The PDK used here is IHP SG13G2 with a modified .lib file: the timing, capacitance and power values were changed, while the .lef, .gds and wire RC files are unchanged. All results below are for the modified .lib, and differ from what the original PDK gives.

[config.mk]
export PLATFORM = ihp-sg13g2
export DESIGN_NAME = pipe_ctrl
export DESIGN_NICKNAME = d
export VERILOG_FILES = /design/src/rtl/pipe_ctrl.sv
export SDC_FILE = /design/constraint.sdc
export NUM_CORES = 1
export LEC_CHECK = 0
export BUFFER_PORTS_ARGS = -buffer_cell sg13g2_buf_2
export CAP_MARGIN = 20
export CELL_PAD_IN_SITES_DETAIL_PLACEMENT = 2
export CELL_PAD_IN_SITES_GLOBAL_PLACEMENT = 2
export CORE_AREA = 22 22 107 110
export CTS_BUF_LIST = sg13g2_buf_8
export CTS_CLUSTER_DIAMETER = 50
export DETAILED_ROUTE_END_ITERATION = 10
export DIE_AREA = 0 0 129 132
export GPL_TIMING_DRIVEN = 0
export LIB_FILES = /design/modified/sg13g2_stdcell_typ_1p20V_25C.lib
export PLACE_DENSITY = 0.93
export SYNTH_ARGS = -nofsm -noshare
export SYNTH_HDL_FRONTEND = slang
export SYNTH_SLANG_ARGS = --single-unit
[constraint.sdc]
create_clock -name clk -period 2.54 [get_ports clk]
set_input_delay 0.127 -clock clk [delete_from_list [all_inputs] [get_ports clk]]
set_output_delay 0.127 -clock clk [all_outputs]
set_load 0.005 [all_outputs]
[src/rtl/pipe_ctrl.sv]
`default_nettype none
// ============================================================================
// Module   : pipe_ctrl
// Purpose  : Hazard and flow controller for a 5-stage in-order pipeline.
//            Resolves memory-wait stalls, taken-branch flushes and load-use
//            interlocks, and keeps a saturating count of front-end stall
//            cycles.
// Revision : 1.0  initial release
// ----------------------------------------------------------------------------
// Ports
//   clk             in   pipeline clock, rising-edge active
//   rst_n           in   asynchronous active-low reset
//   id_ra_addr      in   ID-stage source register A
//   id_rb_addr      in   ID-stage source register B
//   id_uses_ra      in   ID instruction reads register A
//   id_uses_rb      in   ID instruction reads register B
//   ex_rd_addr      in   EX-stage destination register
//   ex_is_load      in   EX instruction is a memory load
//   branch_taken    in   EX resolved a taken branch (one-cycle pulse)
//   mem_req         in   MEM-stage access request
//   mem_ack         in   MEM-stage access completion
//   stall_count_clr in   synchronous clear of stall_count
//   stall_if        out  hold the PC
//   stall_id        out  hold the IF/ID register
//   stall_ex        out  hold the ID/EX register
//   ex_valid        out  ID/EX valid input (0 inserts a bubble)
//   flush_if_id     out  clear IF/ID to a no-op
//   stall_count     out  saturating count of cycles with stall_if=1
// ============================================================================
module pipe_ctrl #(
  parameter int REG_ADDR_W   = 4,
  parameter int FLUSH_CYCLES = 2
) (
  input  logic                  clk,
  input  logic                  rst_n,
  input  logic [REG_ADDR_W-1:0] id_ra_addr,
  input  logic [REG_ADDR_W-1:0] id_rb_addr,
  input  logic                  id_uses_ra,
  input  logic                  id_uses_rb,
  input  logic [REG_ADDR_W-1:0] ex_rd_addr,
  input  logic                  ex_is_load,
  input  logic                  branch_taken,
  input  logic                  mem_req,
  input  logic                  mem_ack,
  input  logic                  stall_count_clr,
  output logic                  stall_if,
  output logic                  stall_id,
  output logic                  stall_ex,
  output logic                  ex_valid,
  output logic                  flush_if_id,
  output logic [15:0]           stall_count
);

  typedef enum logic [1:0] {
    ST_RUN      = 2'd0,
    ST_MEM_WAIT = 2'd1,
    ST_FLUSH    = 2'd2
  } state_t;

  localparam logic [2:0] FLUSH_LOAD    = 3'(FLUSH_CYCLES);
  localparam logic [2:0] FLUSH_LOAD_M1 = 3'(FLUSH_CYCLES - 1);

  state_t     state, state_nxt;
  logic [2:0] flush_cnt, flush_cnt_nxt;
  logic       branch_pending, branch_pending_nxt;

  logic mem_busy;
  logic load_use;

  assign mem_busy = mem_req & ~mem_ack;
  assign load_use = ex_is_load && (ex_rd_addr != '0) &&
                    ((id_uses_ra && (id_ra_addr == ex_rd_addr)) ||
                     (id_uses_rb && (id_rb_addr == ex_rd_addr)));

  always_ff @(posedge clk or negedge rst_n) begin
    if (!rst_n) begin
      state          <= ST_RUN;
      flush_cnt      <= 3'd0;
      branch_pending <= 1'b0;
    end else begin
      state          <= state_nxt;
      flush_cnt      <= flush_cnt_nxt;
      branch_pending <= branch_pending_nxt;
    end
  end

  always_comb begin
    state_nxt          = state;
    flush_cnt_nxt      = flush_cnt;
    branch_pending_nxt = branch_pending;
    stall_if           = 1'b0;
    stall_id           = 1'b0;
    stall_ex           = 1'b0;
    ex_valid           = 1'b1;
    flush_if_id        = 1'b0;

    if (mem_busy) begin
      // Freeze the whole front end; a branch seen now is remembered.
      // An interrupted flush is also remembered so the wrong-path
      // instructions still get squashed once memory completes.
      stall_if  = 1'b1;
      stall_id  = 1'b1;
      stall_ex  = 1'b1;
      state_nxt = ST_MEM_WAIT;
      if ((branch_taken && state != ST_FLUSH) || state == ST_FLUSH)
        branch_pending_nxt = 1'b1;
    end else begin
      case (state)
        ST_RUN: begin
          if (branch_taken) begin
            // The branch cycle itself is the first bubble.
            flush_if_id = 1'b1;
            ex_valid    = 1'b0;
            if (FLUSH_CYCLES > 1) begin
              flush_cnt_nxt = FLUSH_LOAD_M1;
              state_nxt     = ST_FLUSH;
            end
          end else if (load_use) begin
            stall_if = 1'b1;
            stall_id = 1'b1;
            ex_valid = 1'b0;
          end
        end
        ST_MEM_WAIT: begin
          // Completion cycle: pipeline advances normally, no interlock.
          if (branch_pending || branch_taken) begin
            flush_cnt_nxt      = FLUSH_LOAD;
            branch_pending_nxt = 1'b0;
            state_nxt          = ST_FLUSH;
          end else begin
            state_nxt = ST_RUN;
          end
        end
        ST_FLUSH: begin
          // EX holds a bubble here, so branch_taken cannot be genuine.
          flush_if_id   = 1'b1;
          ex_valid      = 1'b0;
          flush_cnt_nxt = (flush_cnt == 3'd0) ? 3'd0 : flush_cnt - 3'd1;
          if (flush_cnt <= 3'd1)
            state_nxt = ST_RUN;
        end
        default: begin
          state_nxt = ST_RUN;
        end
      endcase
    end

    // While in reset nothing may advance into the pipeline.
    if (!rst_n) begin
      stall_if    = 1'b0;
      stall_id    = 1'b0;
      stall_ex    = 1'b0;
      ex_valid    = 1'b0;
      flush_if_id = 1'b1;
    end
  end

  always_ff @(posedge clk or negedge rst_n) begin
    if (!rst_n) begin
      stall_count <= 16'd0;
    end else if (stall_count_clr) begin
      stall_count <= 16'd0;
    end else if (stall_if && stall_count != 16'hFFFF) begin
      stall_count <= stall_count + 16'd1;
    end
  end

endmodule
`default_nettype wire

[ihp-sg13g2_excerpts/config.mk]
# Some lines of ihp-sg13g2/config.mk
# A value set with ?= is a default, which the design's own settings replace.
export DONT_USE_CELLS += \
sg13g2_lgcp_1 \
sg13g2_sighold \
sg13g2_slgcp_1 \
sg13g2_dfrbp_2
export MIN_ROUTING_LAYER    ?= Metal2
export MAX_ROUTING_LAYER    ?= Metal5
[ihp-sg13g2_excerpts/tech.lef]
# Some lines of ihp-sg13g2/lef/sg13g2_tech.lef
LAYER Metal1
  TYPE ROUTING ;
  DIRECTION HORIZONTAL ;
  PITCH 0.42 ;
  WIDTH 0.16 ;
END Metal1
LAYER Metal2
  TYPE ROUTING ;
  DIRECTION VERTICAL ;
  PITCH 0.48 ;
  WIDTH 0.20 ;
END Metal2
LAYER Metal3
  TYPE ROUTING ;
  DIRECTION HORIZONTAL ;
  PITCH 0.42 ;
  WIDTH 0.20 ;
END Metal3
LAYER Metal4
  TYPE ROUTING ;
  DIRECTION VERTICAL ;
  PITCH 0.48 ;
  WIDTH 0.20 ;
END Metal4
LAYER Metal5
  TYPE ROUTING ;
  DIRECTION HORIZONTAL ;
  PITCH 0.42 ;
  WIDTH 0.20 ;
END Metal5
# Some lines of ihp-sg13g2/lef/sg13g2_stdcell.lef
SITE CoreSite
  CLASS CORE ;
  SIZE 0.48 BY 3.78 ;
END CoreSite
[ihp-sg13g2_excerpts/setRC.tcl]
# Some lines of ihp-sg13g2/setRC.tcl
# kohm/um and pF/um, for estimates until the routed wires are extracted.
set_layer_rc -layer Metal2 -resistance 2.53519E-03 -capacitance 1.69121E-04
set_layer_rc -layer Metal3 -resistance 1.54329E-03 -capacitance 1.82832E-04
set_layer_rc -layer Metal4 -resistance 6.31424E-04 -capacitance 1.66454E-04
set_layer_rc -layer Metal5 -resistance 6.84051E-04 -capacitance 8.57431E-05
set_wire_rc -signal -resistance 2.07259E-03 -capacitance 1.73072E-04
set_wire_rc -clock -resistance 2.48603E-03 -capacitance 1.44812E-04
[ihp-sg13g2_excerpts/modified/cells.lib]
/* Modified .lib (not the original IHP SG13G2 values) */
/* An excerpt, not the whole library; the values are the modified ones that the flow read. It holds,
   for a selection of cell families, the type with the most total area after synthesis of run 1. It
   also covers part of the worst setup path after layout of run 1. Some of that path's arcs have
   their delay table, with only the index points near the path's slews and loads. Where several
   tables fit an arc's edges, the slowest sets its delay; tables that set no delay on this path are
   left out. Further tables are examples, with their first few index points only. Everything else is
   left out. */
/* /design/modified/sg13g2_stdcell_typ_1p20V_25C.lib (modified) */
library (sg13g2_stdcell_typ_1p20V_25C) {
  delay_model : table_lookup;
  capacitive_load_unit (1,pf);
  leakage_power_unit : "1pW";
  time_unit : "1ns";
  voltage_unit : "1V";
  nom_voltage : 1.2;
  power_lut_template (POWER_7x7ds1) {
    variable_1 : input_transition_time;
    variable_2 : total_output_net_capacitance;
  }
  lu_table_template (TIMING_DELAY_7x7ds1) {
    variable_1 : input_net_transition;
    variable_2 : total_output_net_capacitance;
  }
  power_lut_template (passive_POWER_7x1ds1) {
    variable_1 : input_transition_time;
  }
  cell (sg13g2_a21o_1) {
    area : 12.7008;
    pin (X) {
      direction : "output";
      function : "((A1*A2)+B1)";
      max_capacitance : 0.3;
      timing () {
        related_pin : "A2";
        timing_sense : positive_unate;
        timing_type : combinational;
        when : "!B1";
        cell_rise (TIMING_DELAY_7x7ds1) {
          index_1 ("0.0966, 0.174, 0.3294");
          index_2 ("0.001, 0.0234, 0.039");
          values ( \
            "0.181583, 0.29094, 0.358549", \
            "0.218943, 0.329987, 0.397708", \
            "0.275306, 0.389383, 0.457095" \
          );
        }
      }
    }
    pin (A1) {
      direction : "input";
      capacitance : 0.00274476;
    }
    pin (A2) {
      direction : "input";
      capacitance : 0.00283541;
    }
    pin (B1) {
      direction : "input";
      capacitance : 0.00265795;
    }
  }
  cell (sg13g2_a21oi_1) {
    area : 9.072;
    cell_leakage_power : 87.0025;
    pin (Y) {
      direction : "output";
      function : "!((A1*A2)+B1)";
      max_capacitance : 0.3;
      internal_power () {
        related_pin : "B1";
        rise_power (POWER_7x7ds1) {
          index_1 ("0.0186, 0.0966, 0.174");
          index_2 ("0.001, 0.0234");
          values ( \
            "0.00138901, 0.00166615", \
            "0.00135219, 0.00151201", \
            "0.00144758, 0.00146459" \
          );
        }
      }
    }
    pin (A1) {
      direction : "input";
      capacitance : 0.00304406;
    }
    pin (A2) {
      direction : "input";
      capacitance : 0.00307998;
    }
    pin (B1) {
      direction : "input";
      capacitance : 0.00290707;
    }
  }
  cell (sg13g2_and2_1) {
    area : 9.072;
    cell_leakage_power : 122.473;
    pin (X) {
      direction : "output";
      function : "(A*B)";
      max_capacitance : 0.3;
      timing () {
        related_pin : "A";
        timing_sense : positive_unate;
        timing_type : combinational;
        cell_rise (TIMING_DELAY_7x7ds1) {
          index_1 ("0.0186, 0.0966");
          index_2 ("0.001, 0.0234, 0.039");
          values ( \
            "0.105413, 0.21478, 0.284268", \
            "0.156595, 0.26751, 0.336876" \
          );
        }
      }
    }
    pin (A) {
      direction : "input";
      capacitance : 0.00251713;
    }
    pin (B) {
      direction : "input";
      capacitance : 0.00251076;
    }
  }
  cell (sg13g2_buf_2) {
    area : 9.072;
    pin (X) {
      direction : "output";
      function : "A";
      max_capacitance : 0.6;
      timing () {
        related_pin : "A";
        timing_sense : positive_unate;
        timing_type : combinational;
        cell_rise (TIMING_DELAY_7x7ds1) {
          index_1 ("0.0966, 0.174");
          index_2 ("0.001, 0.0468");
          values ( \
            "0.111275, 0.19602", \
            "0.140102, 0.226611" \
          );
        }
      }
    }
    pin (A) {
      direction : "input";
      capacitance : 0.00227876;
    }
  }
  cell (sg13g2_buf_8) {
    area : 23.5872;
    cell_leakage_power : 484.883;
    pin (X) {
      direction : "output";
      function : "A";
      max_capacitance : 2.4;
    }
    pin (A) {
      direction : "input";
      capacitance : 0.00745223;
    }
  }
  cell (sg13g2_dfrbpq_1) {
    area : 48.9888;
    cell_leakage_power : 301.204;
    pin (Q) {
      direction : "output";
      function : "IQ";
      max_capacitance : 0.3;
      timing () {
        related_pin : "CLK";
        timing_sense : non_unate;
        timing_type : rising_edge;
        cell_rise (TIMING_DELAY_7x7ds1) {
          index_1 ("0.0186, 0.0966, 0.174");
          index_2 ("0.0234, 0.039");
          values ( \
            "0.310178, 0.370821", \
            "0.363583, 0.424388", \
            "0.39935, 0.460139" \
          );
        }
      }
    }
    pin (CLK) {
      direction : "input";
      capacitance : 0.00249271;
      internal_power () {
        rise_power (passive_POWER_7x1ds1) {
          index_1 ("0.0186, 0.0966");
          values ( \
            "0.00839557, 0.00810198" \
          );
        }
      }
    }
    pin (D) {
      direction : "input";
      capacitance : 0.00127766;
    }
    pin (RESET_B) {
      direction : "input";
      capacitance : 0.00457799;
    }
    ff (IQ,IQN) {
      clear : "RESET_B'";
      clocked_on : "CLK";
      next_state : "D";
    }
  }
  cell (sg13g2_inv_1) {
    area : 5.4432;
    cell_leakage_power : 48.5125;
    pin (Y) {
      direction : "output";
      function : "!(A)";
      max_capacitance : 0.3;
      timing () {
        related_pin : "A";
        timing_sense : negative_unate;
        timing_type : combinational;
        cell_rise (TIMING_DELAY_7x7ds1) {
          index_1 ("0.0186, 0.0966");
          index_2 ("0.001, 0.0234");
          values ( \
            "0.0339318, 0.14008", \
            "0.0657251, 0.210175" \
          );
        }
      }
    }
    pin (A) {
      direction : "input";
      capacitance : 0.00312552;
    }
  }
  cell (sg13g2_nand3_1) {
    area : 9.072;
    cell_leakage_power : 56.6701;
    pin (Y) {
      direction : "output";
      function : "!(A*B*C)";
      max_capacitance : 0.3;
    }
    pin (A) {
      direction : "input";
      capacitance : 0.00282217;
    }
    pin (B) {
      direction : "input";
      capacitance : 0.0029493;
    }
    pin (C) {
      direction : "input";
      capacitance : 0.00291959;
    }
  }
  cell (sg13g2_nand4_1) {
    area : 10.8864;
    pin (Y) {
      direction : "output";
      function : "!(A*B*C*D)";
      max_capacitance : 0.3;
      timing () {
        related_pin : "D";
        timing_sense : negative_unate;
        timing_type : combinational;
        cell_fall (TIMING_DELAY_7x7ds1) {
          index_1 ("0.174, 0.3294");
          index_2 ("0.001, 0.0234");
          values ( \
            "0.13662, 0.338511", \
            "0.164689, 0.382336" \
          );
        }
      }
    }
    pin (A) {
      direction : "input";
      capacitance : 0.00281361;
    }
    pin (B) {
      direction : "input";
      capacitance : 0.00295013;
    }
    pin (C) {
      direction : "input";
      capacitance : 0.00296849;
    }
    pin (D) {
      direction : "input";
      capacitance : 0.00293935;
    }
  }
  cell (sg13g2_nor3_2) {
    area : 16.3296;
    pin (Y) {
      direction : "output";
      function : "!(A+B+C)";
      max_capacitance : 0.6;
      timing () {
        related_pin : "B";
        timing_sense : negative_unate;
        timing_type : combinational;
        cell_rise (TIMING_DELAY_7x7ds1) {
          index_1 ("0.174, 0.3294");
          index_2 ("0.001, 0.0468, 0.078");
          values ( \
            "0.141175, 0.441558, 0.629313", \
            "0.165671, 0.509559, 0.701908" \
          );
        }
      }
    }
    pin (A) {
      direction : "input";
      capacitance : 0.00495333;
    }
    pin (B) {
      direction : "input";
      capacitance : 0.00494655;
    }
    pin (C) {
      direction : "input";
      capacitance : 0.00479179;
    }
  }
  cell (sg13g2_nor4_2) {
    area : 21.7728;
    cell_leakage_power : 125.707;
    pin (Y) {
      direction : "output";
      function : "!(A+B+C+D)";
      max_capacitance : 0.6;
    }
    pin (A) {
      direction : "input";
      capacitance : 0.00495264;
    }
    pin (B) {
      direction : "input";
      capacitance : 0.00491676;
    }
    pin (C) {
      direction : "input";
      capacitance : 0.00487797;
    }
    pin (D) {
      direction : "input";
      capacitance : 0.00475921;
    }
  }
  cell (sg13g2_o21ai_1) {
    area : 9.072;
    cell_leakage_power : 82.316;
    pin (Y) {
      direction : "output";
      function : "!((A1+A2)*B1)";
      max_capacitance : 0.3;
      timing () {
        related_pin : "A2";
        timing_sense : negative_unate;
        timing_type : combinational;
        cell_rise (TIMING_DELAY_7x7ds1) {
          index_1 ("0.0186, 0.0966, 0.174");
          index_2 ("0.001, 0.0234");
          values ( \
            "0.0608232, 0.225019", \
            "0.0914133, 0.262072", \
            "0.112884, 0.298267" \
          );
        }
      }
    }
    pin (A1) {
      direction : "input";
      capacitance : 0.00441673;
    }
    pin (A2) {
      direction : "input";
      capacitance : 0.00437619;
    }
    pin (B1) {
      direction : "input";
      capacitance : 0.00420462;
    }
  }
  cell (sg13g2_or3_1) {
    area : 12.7008;
    cell_leakage_power : 84.1269;
    pin (X) {
      direction : "output";
      function : "(A+B+C)";
      max_capacitance : 0.3;
      timing () {
        related_pin : "A";
        timing_sense : positive_unate;
        timing_type : combinational;
        cell_rise (TIMING_DELAY_7x7ds1) {
          index_1 ("0.0186, 0.0966, 0.174");
          index_2 ("0.001, 0.0234, 0.039");
          values ( \
            "0.115556, 0.236633, 0.314874", \
            "0.188741, 0.310524, 0.388693", \
            "0.238498, 0.362235, 0.440336" \
          );
        }
      }
    }
    pin (A) {
      direction : "input";
      capacitance : 0.00256829;
    }
    pin (B) {
      direction : "input";
      capacitance : 0.00250235;
    }
    pin (C) {
      direction : "input";
      capacitance : 0.00237905;
    }
  }
  cell (sg13g2_xor2_1) {
    area : 14.5152;
    cell_leakage_power : 136.765;
    pin (X) {
      direction : "output";
      function : "(A^B)";
      max_capacitance : 0.3;
      timing () {
        related_pin : "A";
        timing_sense : non_unate;
        timing_type : combinational;
        cell_rise (TIMING_DELAY_7x7ds1) {
          index_1 ("0.0186, 0.0966, 0.174");
          index_2 ("0.001, 0.0234, 0.039");
          values ( \
            "0.0734077, 0.238334, 0.351291", \
            "0.109175, 0.279709, 0.393034", \
            "0.131062, 0.314538, 0.428811" \
          );
        }
      }
      internal_power () {
        related_pin : "B";
        rise_power (POWER_7x7ds1) {
          index_1 ("0.0186, 0.0966");
          index_2 ("0.001, 0.0234");
          values ( \
            "0.00593724, 0.0055874", \
            "0.00535498, 0.0053086" \
          );
        }
      }
    }
    pin (A) {
      direction : "input";
      capacitance : 0.00494093;
    }
    pin (B) {
      direction : "input";
      capacitance : 0.00441662;
    }
  }
}
The following results are with the modified .lib, not the original.
# Use of the excerpt's cells after synthesis of run 1

Cells by type:

| library cell                  | count | total area (µm²) |
|---|---|---|
| dfrbpq_1                      | 22    | 1077.8 |
| a21oi_1                       | 16    | 145.2 |
| xor2_1                        | 8     | 116.1 |
| o21ai_1                       | 11    | 99.8 |
| inv_1                         | 18    | 98.0 |
| a21o_1                        | 6     | 76.2 |
| and2_1                        | 8     | 72.6 |
| nand3_1                       | 8     | 72.6 |
| nand4_1                       | 6     | 65.3 |
| nor4_2                        | 3     | 65.3 |
| or3_1                         | 5     | 63.5 |
| buf_8                         | 1     | 23.6 |
| buf_2                         | 2     | 18.1 |
| nor3_2                        | 1     | 16.3 |
| types not in the excerpt (14) | 45    | 444.4 |
| total                         | 160   | 2454.8 |

# Slew, load and delay along the final worst setup path of run 1

With extracted wires. A load is pins plus wire; the timer also models wire resistance, so a delay can differ from the table's value at that load.

Kind: register to register
Clock arrival at the launching flip-flop: 0.1687 ns

Arc by arc:

| library cell | timing arc | edge in and out | input wire delay (ns) | input slew (ns) | fanout | load (pF) | cell delay (ns) | output arrival (ns) |
|---|---|---|---|---|---|---|---|---|
| dfrbpq_1     | CLK -> Q   | rise -> rise    | 0.0000                | 0.0334          | 4      | 0.0242    | 0.3232          | 0.4920 |
| nand4_1      | C -> Y     | rise -> fall    | 0.0004                | 0.1459          | 3      | 0.0147    | 0.2495          | 0.7418 |
| nor3_2       | B -> Y     | fall -> rise    | 0.0001                | 0.2134          | 5      | 0.0285    | 0.3338          | 1.0757 |
| nand4_1      | D -> Y     | rise -> fall    | 0.0005                | 0.2993          | 1      | 0.0047    | 0.1951          | 1.2713 |
| o21ai_1      | A2 -> Y    | fall -> rise    | 0.0000                | 0.1265          | 2      | 0.0082    | 0.1561          | 1.4274 |
| buf_2        | A -> X     | rise -> rise    | 0.0001                | 0.1383          | 3      | 0.0162    | 0.1550          | 1.5825 |
| buf_1        | A -> X     | rise -> rise    | 0.0000                | 0.0559          | 8      | 0.0378    | 0.2040          | 1.7866 |
| a21o_1       | A2 -> X    | rise -> rise    | 0.0008                | 0.1897          | 1      | 0.0048    | 0.2436          | 2.0310 |
| a21oi_1      | A1 -> Y    | rise -> fall    | 0.0000                | 0.0574          | 1      | 0.0020    | 0.0897          | 2.1208 |

Arrival time: 2.1208 ns
Data required time: 2.5166 ns
Path slack: 0.3958 ns

The following results are with the modified .lib, not the original.
==> results of run 1 <==
-- critical path, stage by stage, from the launching register on --
cell	delay (ns)
sg13g2_dfrbpq_1	0.32
sg13g2_nand4_1	0.25
sg13g2_nor3_2	0.33
sg13g2_nand4_1	0.20
sg13g2_o21ai_1	0.16
sg13g2_buf_2	0.16
sg13g2_buf_1	0.20
sg13g2_a21o_1	0.24
sg13g2_a21oi_1	0.09
-- kinds of logic (layout without fill, tap and decap cells) --
group | Yosys count | in the layout | share of synthesized area
buffers and inverters | 23 | 80 | 0.0628
xor gates and xnor gates | 12 | 12 | 0.0710
AOI/OAI and AO/OA | 38 | 38 | 0.156
DFF | 22 | 22 | 0.439
and+or+nand+nor | 65 | 65 | 0.271
-- sequential cells by signal (all words and copies together), names as in the netlist --
signal          cells
stall_count        16
flush_cnt           3
state               2
branch_pending      1
-- how the worst min path moves through the flow --
stage	endpoint	slack, ns	depth (start not counted)
global route	stall_count[8]	0.17	2
floorplan	stall_count[8]	0.21	1
finish	stall_count[8]	0.15	2
CTS	stall_count[8]	0.16	2
global placement	stall_count[8]	0.33	2
detailed placement	stall_count[8]	0.34	2
-- per-stage QoR --
step	setup slack [ns]	hold WS (ns)	std cells
2_1_floorplan	0.808	0.210	160
3_3_place_gp	0.621	0.330	201
3_5_place_dp	0.383	0.341	210
4_1_cts	0.363	0.156	217
5_1_grt	0.162	0.166	217
6_report	0.396	0.155	217
-- cells in the final DEF (no fill, tap or decap), types with 4 or more instances in the layout --
cell	n
sg13g2_a21o_1	6
sg13g2_a21oi_1	16
sg13g2_and2_1	8
sg13g2_buf_1	11
sg13g2_buf_2	43
sg13g2_buf_8	6
sg13g2_dfrbpq_1	22
sg13g2_inv_1	20
sg13g2_nand2_1	7
sg13g2_nand3_1	8
sg13g2_nand4_1	6
sg13g2_nor2_1	8
sg13g2_nor3_1	5
sg13g2_o21ai_1	11
sg13g2_or3_1	5
sg13g2_xnor2_1	4
sg13g2_xor2_1	8
-- layout make-up --
| class | instances | share of cell area |
|---|---|---|
| inverter | 18 | 0.0324 |
| clock buffer | 5 | 0.0390 |
| multi-input combinational | 115 | 0.405 |
| timing repair buffer | 50 | 0.145 |
| buffer | 5 | 0.0186 |
| clock inverter | 2 | 0.00360 |
| sequential | 22 | 0.357 |
-- power by group --
group	internal, uW	switching [uW]	total [uW]
combinational	33.2	51.5	84.7
sequential	378	14.0	392
clock	120	83.8	204
-- per-layer routing --
layer | vias to the layer above | share of wire
Metal2 | 563 | 0.58
Metal3 | 13 | 0.41
Metal4 | 0 | 0.015
Metal1 | 687 | -
Metal5 | - | 0
==> results.py, run 1 <==
metrics = {
    "detailed_routing": {
        "detail_route.wirelength_um": 5820,
        "route.detailed.wl_per_inst_um": 26.8,
        "drt_first_pass_iters": 4,
        "route.metal4.wl_um": 86,
        "metal2Wirelength_um": 3360,
        "num_vias": 1263,
        "via_per_inst": 5.82,
        "initial_drc_count": 63,
        "drtAntennaViolNets": 0,
        "metal3_length_um": 2370,
        "drc_errors": 0,
    },
    "global_routing": {
        "global_route_wire_length_before_repair_um": 9270,
        "grt-busiest-layer": "Metal2",
        "metal3_usage": 0.0719,
        "overflow": 0,
        "grt.metal2_usage": 0.130,
        "number_of_antenna_violations_at_the_first_check_in_global_routing": 0,
        "metal4_resource_use_gr": 0,
        "grt_pass1_vias": 1438,
        "grt_usage": 0.0489,
        "grt_max_degree": 9,
    },
    "die": {
        "start_util": 0.334,
        "floorplan.die.height_um": 132,
        "rows": 23,
        "io_pins": 42,
        "dieWidth_um": 129,
        "well_tap_count": 0,
        "die_area_um2": 17000,
        "design.core.area_um2": 7340,
    },
    "clock_network": {
        "clk_transition_reported_paths_ns": 0.03,
        "tritoncts": "built",
        "clk-insertion-delay-late_ns": 0.17,
        "cts_resized": 0,
        "cts-hold-fix-buffers": 0,
        "cts.sinks": 22,
        "cts-root-to-sink-buffers": 2,
        "cts_htree_levels": 2,
        "post_cts_setup_buffers": 0,
        "numCtsBuffers": 5,
        "ctsRootBufferMaster": "sg13g2_buf_8",
    },
    "place": {
        "gpl.final_weighted_congestion": 0.481,
        "detailedPlacementHpwl_um": 4760,
        "detailed_place.area_um2": 2890,
        "port-buffer-count": 41,
    },
    "pwr": {
        "power_leakage_uw": 0.202,
        "vdd_ir_drop_max_mv": 1.81,
        "design_power_total_uw": 681,
        "cellPowerDensity_nw_per_um2": 225,
    },
    "setup_path": {
        "timing.critical_path.from_type": "flip-flop",
        "rr_startpoint": "stall_count[2]",
        "crit_path_start": "stall_count[2]",
        "endpoint": "stall_count[12]",
        "worst_r2r_endpoint": "stall_count[12]",
        "crit_type": "flip-flop to flip-flop",
        "end_kind": "flip-flop",
        "register_to_register_setup_slack_ns": 0.40,
        "path_max_fanout": 8,
        "arrival_ns": 2.12,
        "worst_r2r_path_depth": 8,
        "worst-endpoint-required_ns": 2.52,
    },
    "final_layout": {
        "fin_nets": 238,
        "combined_area_of_the_multi_input_logic_cells_um2": 1220,
        "fillCellCount": 518,
        "number_of_antenna_cells_inserted": 0,
        "seq_area_um2": 1080,
        "final_layout_size_suffix_gt1_frac": 0.253,
        "syn_to_final_growth_pct": 23.1,
        "fin_area_um2": 3020,
        "final_core_util": 0.411,
    },
    "synthesis": {
        "part_of_the_yosys_area_used_for_sequential_elements": 0.439,
        "yosys_register_bits": 22,
        "synthesis.area_um2": 2450,
        "synth_cell_type_count": 28,
        "yosys_most_used_dff": "sg13g2_dfrbpq_1",
        "synth_fp_nets": 181,
        "synth_top_cell_area_share": 0.439,
        "synth_top_cell_by_area": "sg13g2_dfrbpq_1",
        "post_synth_inst_count": 160,
        "netlist_top_cells_count": "22 x sg13g2_dfrbpq_1, 18 x sg13g2_inv_1, 16 x sg13g2_a21oi_1, 11 x sg13g2_o21ai_1",
        "syn-mean-instance-area_um2": 15.3,
        "synth.yosys.warnings": 1,
        "synth.most_common_cell": "sg13g2_dfrbpq_1",
        "synth_area_leaders": "sg13g2_dfrbpq_1 44%, sg13g2_a21oi_1 5.9%, sg13g2_xor2_1 4.7%",
    },
    "timing": {
        "fin_skew_ns": 0.00213,
        "number_of_max_fanout_violations_in_the_final_report": 0,
        "tns_ns": 0,
        "finalMaxSlewViolations": 0,
        "setup_viol": 0,
        "layout_min_cycle_time_ns": 2.14,
        "final_hold_viol_count": 0,
        "achievable-frequency_mhz": 466,
        "unrepaired_setup_endpoints_after_global_routing": "no",
        "period_share": 0.844,
        "worst_pin_slew_ns": 0.374,
        "headroom_to_the_max_slew_limit": 0.851,
    },
    "run": {
        "max_cap_violations": 0,
    },
    "min_path": {
        "worst_hold_path_type": "input pin to flip-flop",
        "min_from": "stall_count_clr",
    },
    "outcome": {
        "run_status": "completed",
    },
}
Power figures use the tool's default switching activity.
==> inputs of run 2 (changes only) <==
Settings changed: ABC_AREA set to 1, CORE_AREA 22 22 107 110 to 22 22 112 115, DIE_AREA 0 0 129 132 to 0 0 134 137, PLACE_DENSITY 0.93 to 0.9.
Clock period 2.54 ns to 2.2 ns, I/O delays scaled along.
The following results are with the modified .lib, not the original.
==> run 2 against run 1 <==
  * The flow now finishes with violations (negative setup slack)
  * Clock skew is 0.0023 ns higher
  * Count of clock-buffer cells in the layout stayed put
  * Global-route usage is 0.28 points higher
  * Sequential power is 20% higher
  * Clock power is 18% higher
  * Synthesized cell count is 22% higher
  * Utilization is 2.8 points higher
  * Largest cell class unchanged
  * Wire length is 41% higher
  * Sequential share of layout area is 5.4 points lower
  * Via count is 29% higher
==> results.py, run 2 <==
metrics = {
    "outcome": {
        "run_status": "finished, violations left",
        "failing_checks": "negative setup slack",
    },
    "final_layout": {
        "layout.cells.most_common_list": "56 x sg13g2_buf_1, 41 x sg13g2_buf_2, 29 x sg13g2_nand2_1",
        "fin_area_um2": 3580,
        "fin_nets": 320,
        "layout_commonest_cell": "sg13g2_buf_1",
        "syn_to_final_growth_pct": 42.6,
        "largest_reg_flops": 16,
        "fin_cells": 299,
        "number_of_antenna_cells_inserted": 0,
        "final_layout_size_suffix_gt1_frac": 0.254,
        "biggest_register": "stall_count",
        "reg.largest.list": "stall_count: 16 flops, flush_cnt: 3 flops, state: 2 flops",
    },
    "synthesis": {
        "synth_area_leaders": "sg13g2_dfrbpq_1 43%, sg13g2_nand2_1 12%, sg13g2_nand3_1 7.2%",
        "synth_fp_nets": 216,
        "synth_top_cell_area_share": 0.430,
        "synth_cell_type_count": 21,
        "synth.most_common_cell": "sg13g2_nand2_1",
        "synth.yosys.warnings": 1,
        "synth_top_cell_by_area": "sg13g2_dfrbpq_1",
        "post_synth_inst_count": 195,
        "yosys_most_used_dff": "sg13g2_dfrbpq_1",
        "netlist_top_cells_count": "43 x sg13g2_nand2_1, 26 x sg13g2_inv_1, 22 x sg13g2_dfrbpq_1, 20 x sg13g2_nand3_1",
        "syn-mean-instance-area_um2": 12.9,
        "synthesis.area_um2": 2510,
        "part_of_the_yosys_area_used_for_sequential_elements": 0.430,
        "yosys_register_bits": 22,
    },
    "timing": {
        "worst_pin_slew_ns": 0.348,
        "final_hold_viol_count": 0,
        "number_of_max_fanout_violations_in_the_final_report": 0,
        "tns_ns": -0.822,
        "unrepaired_setup_endpoints_after_global_routing": "yes",
        "period_share": 1.11,
        "fin_skew_ns": 0.00445,
        "layout_min_cycle_time_ns": 2.44,
        "timing.hold.ws_ns": 0.143,
        "achievable-frequency_mhz": 409,
        "setup_viol": 14,
        "setup_ws_ns": -0.245,
        "finalMaxSlewViolations": 0,
        "headroom_to_the_max_slew_limit": 0.861,
    },
    "place": {
        "gpl.final_weighted_congestion": 0.535,
        "placement_stage_worst_setup_slack_ns": -0.547,
        "place_inst": 244,
        "port-buffer-count": 41,
        "detailedPlacementHpwl_um": 5160,
        "detailed_place.area_um2": 2940,
    },
    "run": {
        "max_cap_violations": 0,
    },
    "detailed_routing": {
        "initial_drc_count": 71,
        "route.detailed.wl_per_inst_um": 27.4,
        "drc_errors": 0,
        "via_per_inst": 5.44,
        "detail_route.wirelength_um": 8180,
        "drtAntennaViolNets": 0,
        "drt_first_pass_iters": 4,
        "num_vias": 1628,
        "metal2Wirelength_um": 5040,
        "metal3_length_um": 2940,
        "route.metal4.wl_um": 190,
    },
    "global_routing": {
        "number_of_antenna_violations_at_the_first_check_in_global_routing": 0,
        "overflow": 0,
        "grt_max_degree": 9,
        "grt_pass1_vias": 1574,
        "grt_usage": 0.0517,
        "global_route_wire_length_before_repair_um": 10500,
    },
    "setup_path": {
        "timing.critical_path.from_type": "flip-flop",
        "register_to_register_setup_slack_ns": -0.08,
        "crit_type": "flip-flop to output port",
        "worst_r2r_endpoint": "stall_count[5]",
        "worst_r2r_path_depth": 14,
        "rr_startpoint": "stall_count[2]",
        "worst-endpoint-required_ns": 2.09,
        "arrival_ns": 2.33,
        "path_max_fanout": 4,
        "end_kind": "output port",
    },
    "min_path": {
        "hold_depth": 2,
        "min_to": "state[0]",
        "worst_hold_path_type": "input pin to flip-flop",
        "min_from": "mem_ack",
    },
    "die": {
        "die_area_um2": 18400,
        "well_tap_count": 0,
        "dieWidth_um": 134,
        "design.core.area_um2": 8140,
        "io_pins": 42,
        "start_util": 0.308,
        "floorplan.die.height_um": 137,
        "rows": 24,
    },
    "pwr": {
        "vdd_ir_drop_max_mv": 1.57,
        "power_leakage_uw": 0.216,
        "cellPowerDensity_nw_per_um2": 239,
    },
    "clock_network": {
        "numCtsBuffers": 5,
        "cts-root-to-sink-buffers": 2,
        "cts_htree_levels": 2,
        "ctsRootBufferMaster": "sg13g2_buf_8",
        "clk-insertion-delay-late_ns": 0.17,
        "tritoncts": "built",
        "clk_transition_reported_paths_ns": 0.04,
        "cts.sinks": 22,
        "cts-hold-fix-buffers": 0,
    },
}
run 2: cell count changes after synthesis, moves of 4 or more:
cell,change
sg13g2_nand2_1,+36
sg13g2_nor3_1,+5
sg13g2_or3_1,-5
sg13g2_xor2_1,-5
sg13g2_nor2b_1,+6
sg13g2_nor2_1,+7
sg13g2_nand3_1,+12
sg13g2_a21oi_1,-8
sg13g2_inv_1,+8
sg13g2_and2_1,-8
sg13g2_o21ai_1,+4
sg13g2_a21o_1,-5
run 2: layout make-up:
type,instances,area [um^2]
clock buffer,5,118
clock inverter,2,10.9
inverter,26,145
timing repair buffer,97,849
buffer,5,68.9
sequential,22,1080
fill,577,4570
multi-input combinational,142,1300
run 2: per-stage QoR:
step | total power (uW) | util
detailed placement | 601 | 0.361
global placement | 589 | 0.354
finish | 854 | 0.439
global route | 899 | 0.439
floorplan | 543 | -
CTS | 850 | 0.396
run 2: cells by family after synthesis:
| group | Yosys count | synth area share |
|---|---|---|
| simple gates | 113 | 0.379 |
| xor+xnor | 5 | 0.0289 |
| flops | 22 | 0.430 |
| compound gates | 24 | 0.0882 |
| buf+inv | 31 | 0.0745 |
run 2: layer usage:
layer	GRT usage	part of all wire	vias up
Metal1	-	-	859
Metal2	0.138	0.62	737
Metal3	0.0757	0.36	32
Metal4	0	0.023	0
Metal5	0	0	-
run 2: timing repair:
item                       4_1_cts  5_1_grt
setup buffers                   20       32
setup endpoints to repair       16       16
gates resized for setup          5       26
gates cloned                     0        0
pin swaps                        2        4
run 2: where the power goes:
| group | switching [uW] | total, uW | internal, uW |
|---|---|---|---|
| logic | 88.9 | 141 | 52.5 |
| registers | 22.8 | 472 | 449 |
| clock network | 102 | 241 | 139 |
run 2: worst max-delay path, cell delays in order (launching register included):
cell and delay [ns]:
sg13g2_dfrbpq_2 0.28, sg13g2_buf_1 0.11, sg13g2_buf_1 0.09, sg13g2_buf_1 0.09, sg13g2_buf_1 0.08, sg13g2_buf_1 0.07
sg13g2_buf_1 0.08, sg13g2_buf_1 0.08, sg13g2_buf_1 0.07, sg13g2_buf_1 0.07, sg13g2_buf_1 0.10, sg13g2_buf_1 0.12
sg13g2_buf_1 0.09, sg13g2_buf_1 0.08, sg13g2_buf_1 0.08, sg13g2_buf_1 0.09, sg13g2_buf_1 0.09, sg13g2_buf_1 0.09
sg13g2_buf_1 0.11, sg13g2_buf_1 0.10, sg13g2_buf_1 0.09, sg13g2_buf_2 0.09
run 2: worst max-delay path by stage:
stage / startpoint / to / slack [ns] / depth (start not counted)
after CTS: stall_count[1] / stall_count[9] / 0.005 / 13
after detailed placement: stall_count[0] / stall_count[9] / -0.55 / 13
final: stall_count[2] / stall_count[2] / -0.24 / 21
after global placement: stall_count[0] / stall_count[10] / -0.26 / 12
after floorplan: stall_count[0] / stall_count[6] / 0.17 / 12
after global routing: stall_count[2] / stall_count[2] / -0.44 / 21
==> inputs of run 3 (changes only) <==
Settings changed: PLACE_DENSITY 0.9 to 0.8.
The following results are with the modified .lib, not the original.
==> run 3 against run 2 <==
  * Fmax increased by 15%
  * Clock power about the same
  * Non-clock buffer count decreased by 30
  * Utilization decreased by 4.3 points
  * Register-to-register slack improved by 0.16 ns
  * First-iteration DRC count increased by 8.5%
  * Final cell count decreased by 10%
  * Largest cell class unchanged
  * Via count decreased by 11%
  * Die area unchanged
  * The run now ends clean
  * Combinational power decreased by 8%
  * Count of clock-buffer cells in the layout unchanged
==> results.py, run 3 (synthesis gave the netlist of run 2 again) <==
metrics = {
    "outcome": {
        "run_status": "completed",
    },
    "die": {
        "die_area_um2": 18400,
        "well_tap_count": 0,
        "start_util": 0.308,
        "rows": 24,
        "floorplan.die.height_um": 137,
        "design.core.area_um2": 8140,
        "io_pins": 42,
        "dieWidth_um": 134,
    },
    "clock_network": {
        "cts.sinks": 22,
        "cts-hold-fix-buffers": 0,
        "ctsRootBufferMaster": "sg13g2_buf_8",
        "cts_htree_levels": 2,
        "clk_transition_reported_paths_ns": 0.03,
        "clk-insertion-delay-late_ns": 0.17,
        "tritoncts": "built",
        "numCtsBuffers": 5,
        "cts-root-to-sink-buffers": 2,
    },
    "setup_path": {
        "worst_r2r_endpoint": "stall_count[3]",
        "worst-endpoint-required_ns": 2.20,
        "crit_type": "flip-flop to flip-flop",
        "register_to_register_setup_slack_ns": 0.08,
        "rr_startpoint": "stall_count[1]",
        "path_max_fanout": 8,
        "end_kind": "flip-flop",
        "crit_path_start": "stall_count[1]",
        "endpoint": "stall_count[3]",
        "arrival_ns": 2.12,
        "worst_r2r_path_depth": 13,
        "timing.critical_path.from_type": "flip-flop",
    },
    "pwr": {
        "power_leakage_uw": 0.229,
        "vdd_ir_drop_max_mv": 3.43,
        "p_int_uw": 632,
        "flop_pwr_share": 0.562,
        "power_frac_clock": 0.284,
        "power.net_switching_uw": 208,
        "cellPowerDensity_nw_per_um2": 261,
        "power_switching_share": 0.247,
        "pwr-share-comb": 0.154,
        "design_power_total_uw": 840,
    },
    "global_routing": {
        "grt_usage": 0.0518,
        "global_route_wire_length_before_repair_um": 10600,
        "grt-busiest-layer": "Metal2",
        "overflow": 0,
        "metal4_resource_use_gr": 0.00100,
        "number_of_antenna_violations_at_the_first_check_in_global_routing": 0,
        "grt_pass1_vias": 1592,
        "grt.metal2_usage": 0.128,
        "grt_max_degree": 9,
        "metal3_usage": 0.0831,
    },
    "place": {
        "placement_stage_worst_setup_slack_ns": -0.507,
        "detailedPlacementHpwl_um": 5110,
        "port-buffer-count": 41,
        "place_inst": 244,
        "gpl.final_weighted_congestion": 0.526,
    },
    "timing": {
        "setup_ws_ns": 0.0787,
        "number_of_max_fanout_violations_in_the_final_report": 0,
        "period_share": 0.964,
        "achievable-frequency_mhz": 471,
        "layout_min_cycle_time_ns": 2.12,
        "final_hold_viol_count": 0,
        "worst_pin_slew_ns": 0.317,
        "finalMaxSlewViolations": 0,
        "headroom_to_the_max_slew_limit": 0.873,
        "fin_skew_ns": 0.00160,
        "tns_ns": 0,
        "setup_viol": 0,
    },
    "final_layout": {
        "largest_reg_flops": 16,
        "reg.largest.list": "stall_count: 16 flops, flush_cnt: 3 flops, state: 2 flops",
        "layout.cells.most_common_list": "43 x sg13g2_nand2_1, 43 x sg13g2_buf_2, 27 x sg13g2_inv_1, 27 x sg13g2_buf_1, 20 x sg13g2_nand3_1",
        "final_core_util": 0.396,
        "number_of_antenna_cells_inserted": 0,
        "biggest_register": "stall_count",
        "fin_nets": 290,
        "final_layout_size_suffix_gt1_frac": 0.219,
        "syn_to_final_growth_pct": 28.5,
        "fin_cells": 269,
    },
    "detailed_routing": {
        "route.detailed.wl_per_inst_um": 25.5,
        "num_vias": 1447,
        "initial_drc_count": 77,
        "via_per_inst": 5.38,
        "drt_first_pass_iters": 4,
        "drtAntennaViolNets": 0,
        "detail_route.wirelength_um": 6860,
        "drc_errors": 0,
    },
    "run": {
        "max_cap_violations": 0,
    },
    "min_path": {
        "worst_hold_path_type": "input pin to flip-flop",
        "hold_depth": 2,
    },
}
-- run 3: stage by stage --
step	hold WS, ns	instance area, um^2
floorplan	0.222	2510
global placement	0.321	2880
detailed placement	0.325	2940
CTS	0.143	3140
global route	0.151	3220
finish	0.147	3220
-- run 3: layout make-up --
cell class,count,area (um^2)
multi-input cells,142,1240
clock buffers,5,118
flip-flops and latches,22,1080
inverters,26,143
plain buffers,5,45.4
repair buffers,67,579
clock inverters,2,10.9
fillers,587,4920
-- run 3: power by group through the flow --
stage / Combinational, uW / Clock [uW] / Sequential [uW]
finish: 130 / 238 / 472
detailed placement: 125 / 0 / 477
global route: 148 / 262 / 477
floorplan: 72.7 / 0 / 470
CTS: 127 / 248 / 473
global placement: 115 / 0 / 477
-- run 3: worst max-delay path: stages (launching register included) --
cell	delay (ns)
sg13g2_dfrbpq_2	0.29
sg13g2_nand3_1	0.15
sg13g2_nor3_2	0.16
sg13g2_nand4_1	0.20
sg13g2_nor2b_2	0.13
sg13g2_nand4_1	0.17
sg13g2_nor2b_2	0.14
sg13g2_nand4_1	0.19
sg13g2_nand2_2	0.10
sg13g2_nand2_2	0.06
sg13g2_buf_4	0.12
sg13g2_buf_2	0.14
sg13g2_nand2_1	0.06
sg13g2_nand2_1	0.05
-- run 3: how the worst min path moves through the flow --
stage / startpoint / to / slack, ns
floorplan: mem_ack / state[0] / 0.22
global placement: mem_ack / state[0] / 0.32
detailed placement: mem_ack / state[0] / 0.33
CTS: mem_ack / state[0] / 0.14
global route: mem_ack / state[0] / 0.15
finish: mem_ack / state[0] / 0.15
-- run 3: repair_timing --
item / CTS / global route
endpoints found under the setup margin: 16 / 15
gates resized for setup: 3 / 5
pin swaps: 2 / 2
setup buffers: 9 / 9
-- run 3: per-layer routing --
| layer | share of wire | routed length, um | vias to the layer above |
|---|---|---|---|
| Metal1 | - | - | 803 |
| Metal2 | 0.57 | 3930 | 633 |
| Metal3 | 0.42 | 2890 | 11 |
| Metal4 | 0.0057 | 39 | 0 |
| Metal5 | 0 | 0 | - |
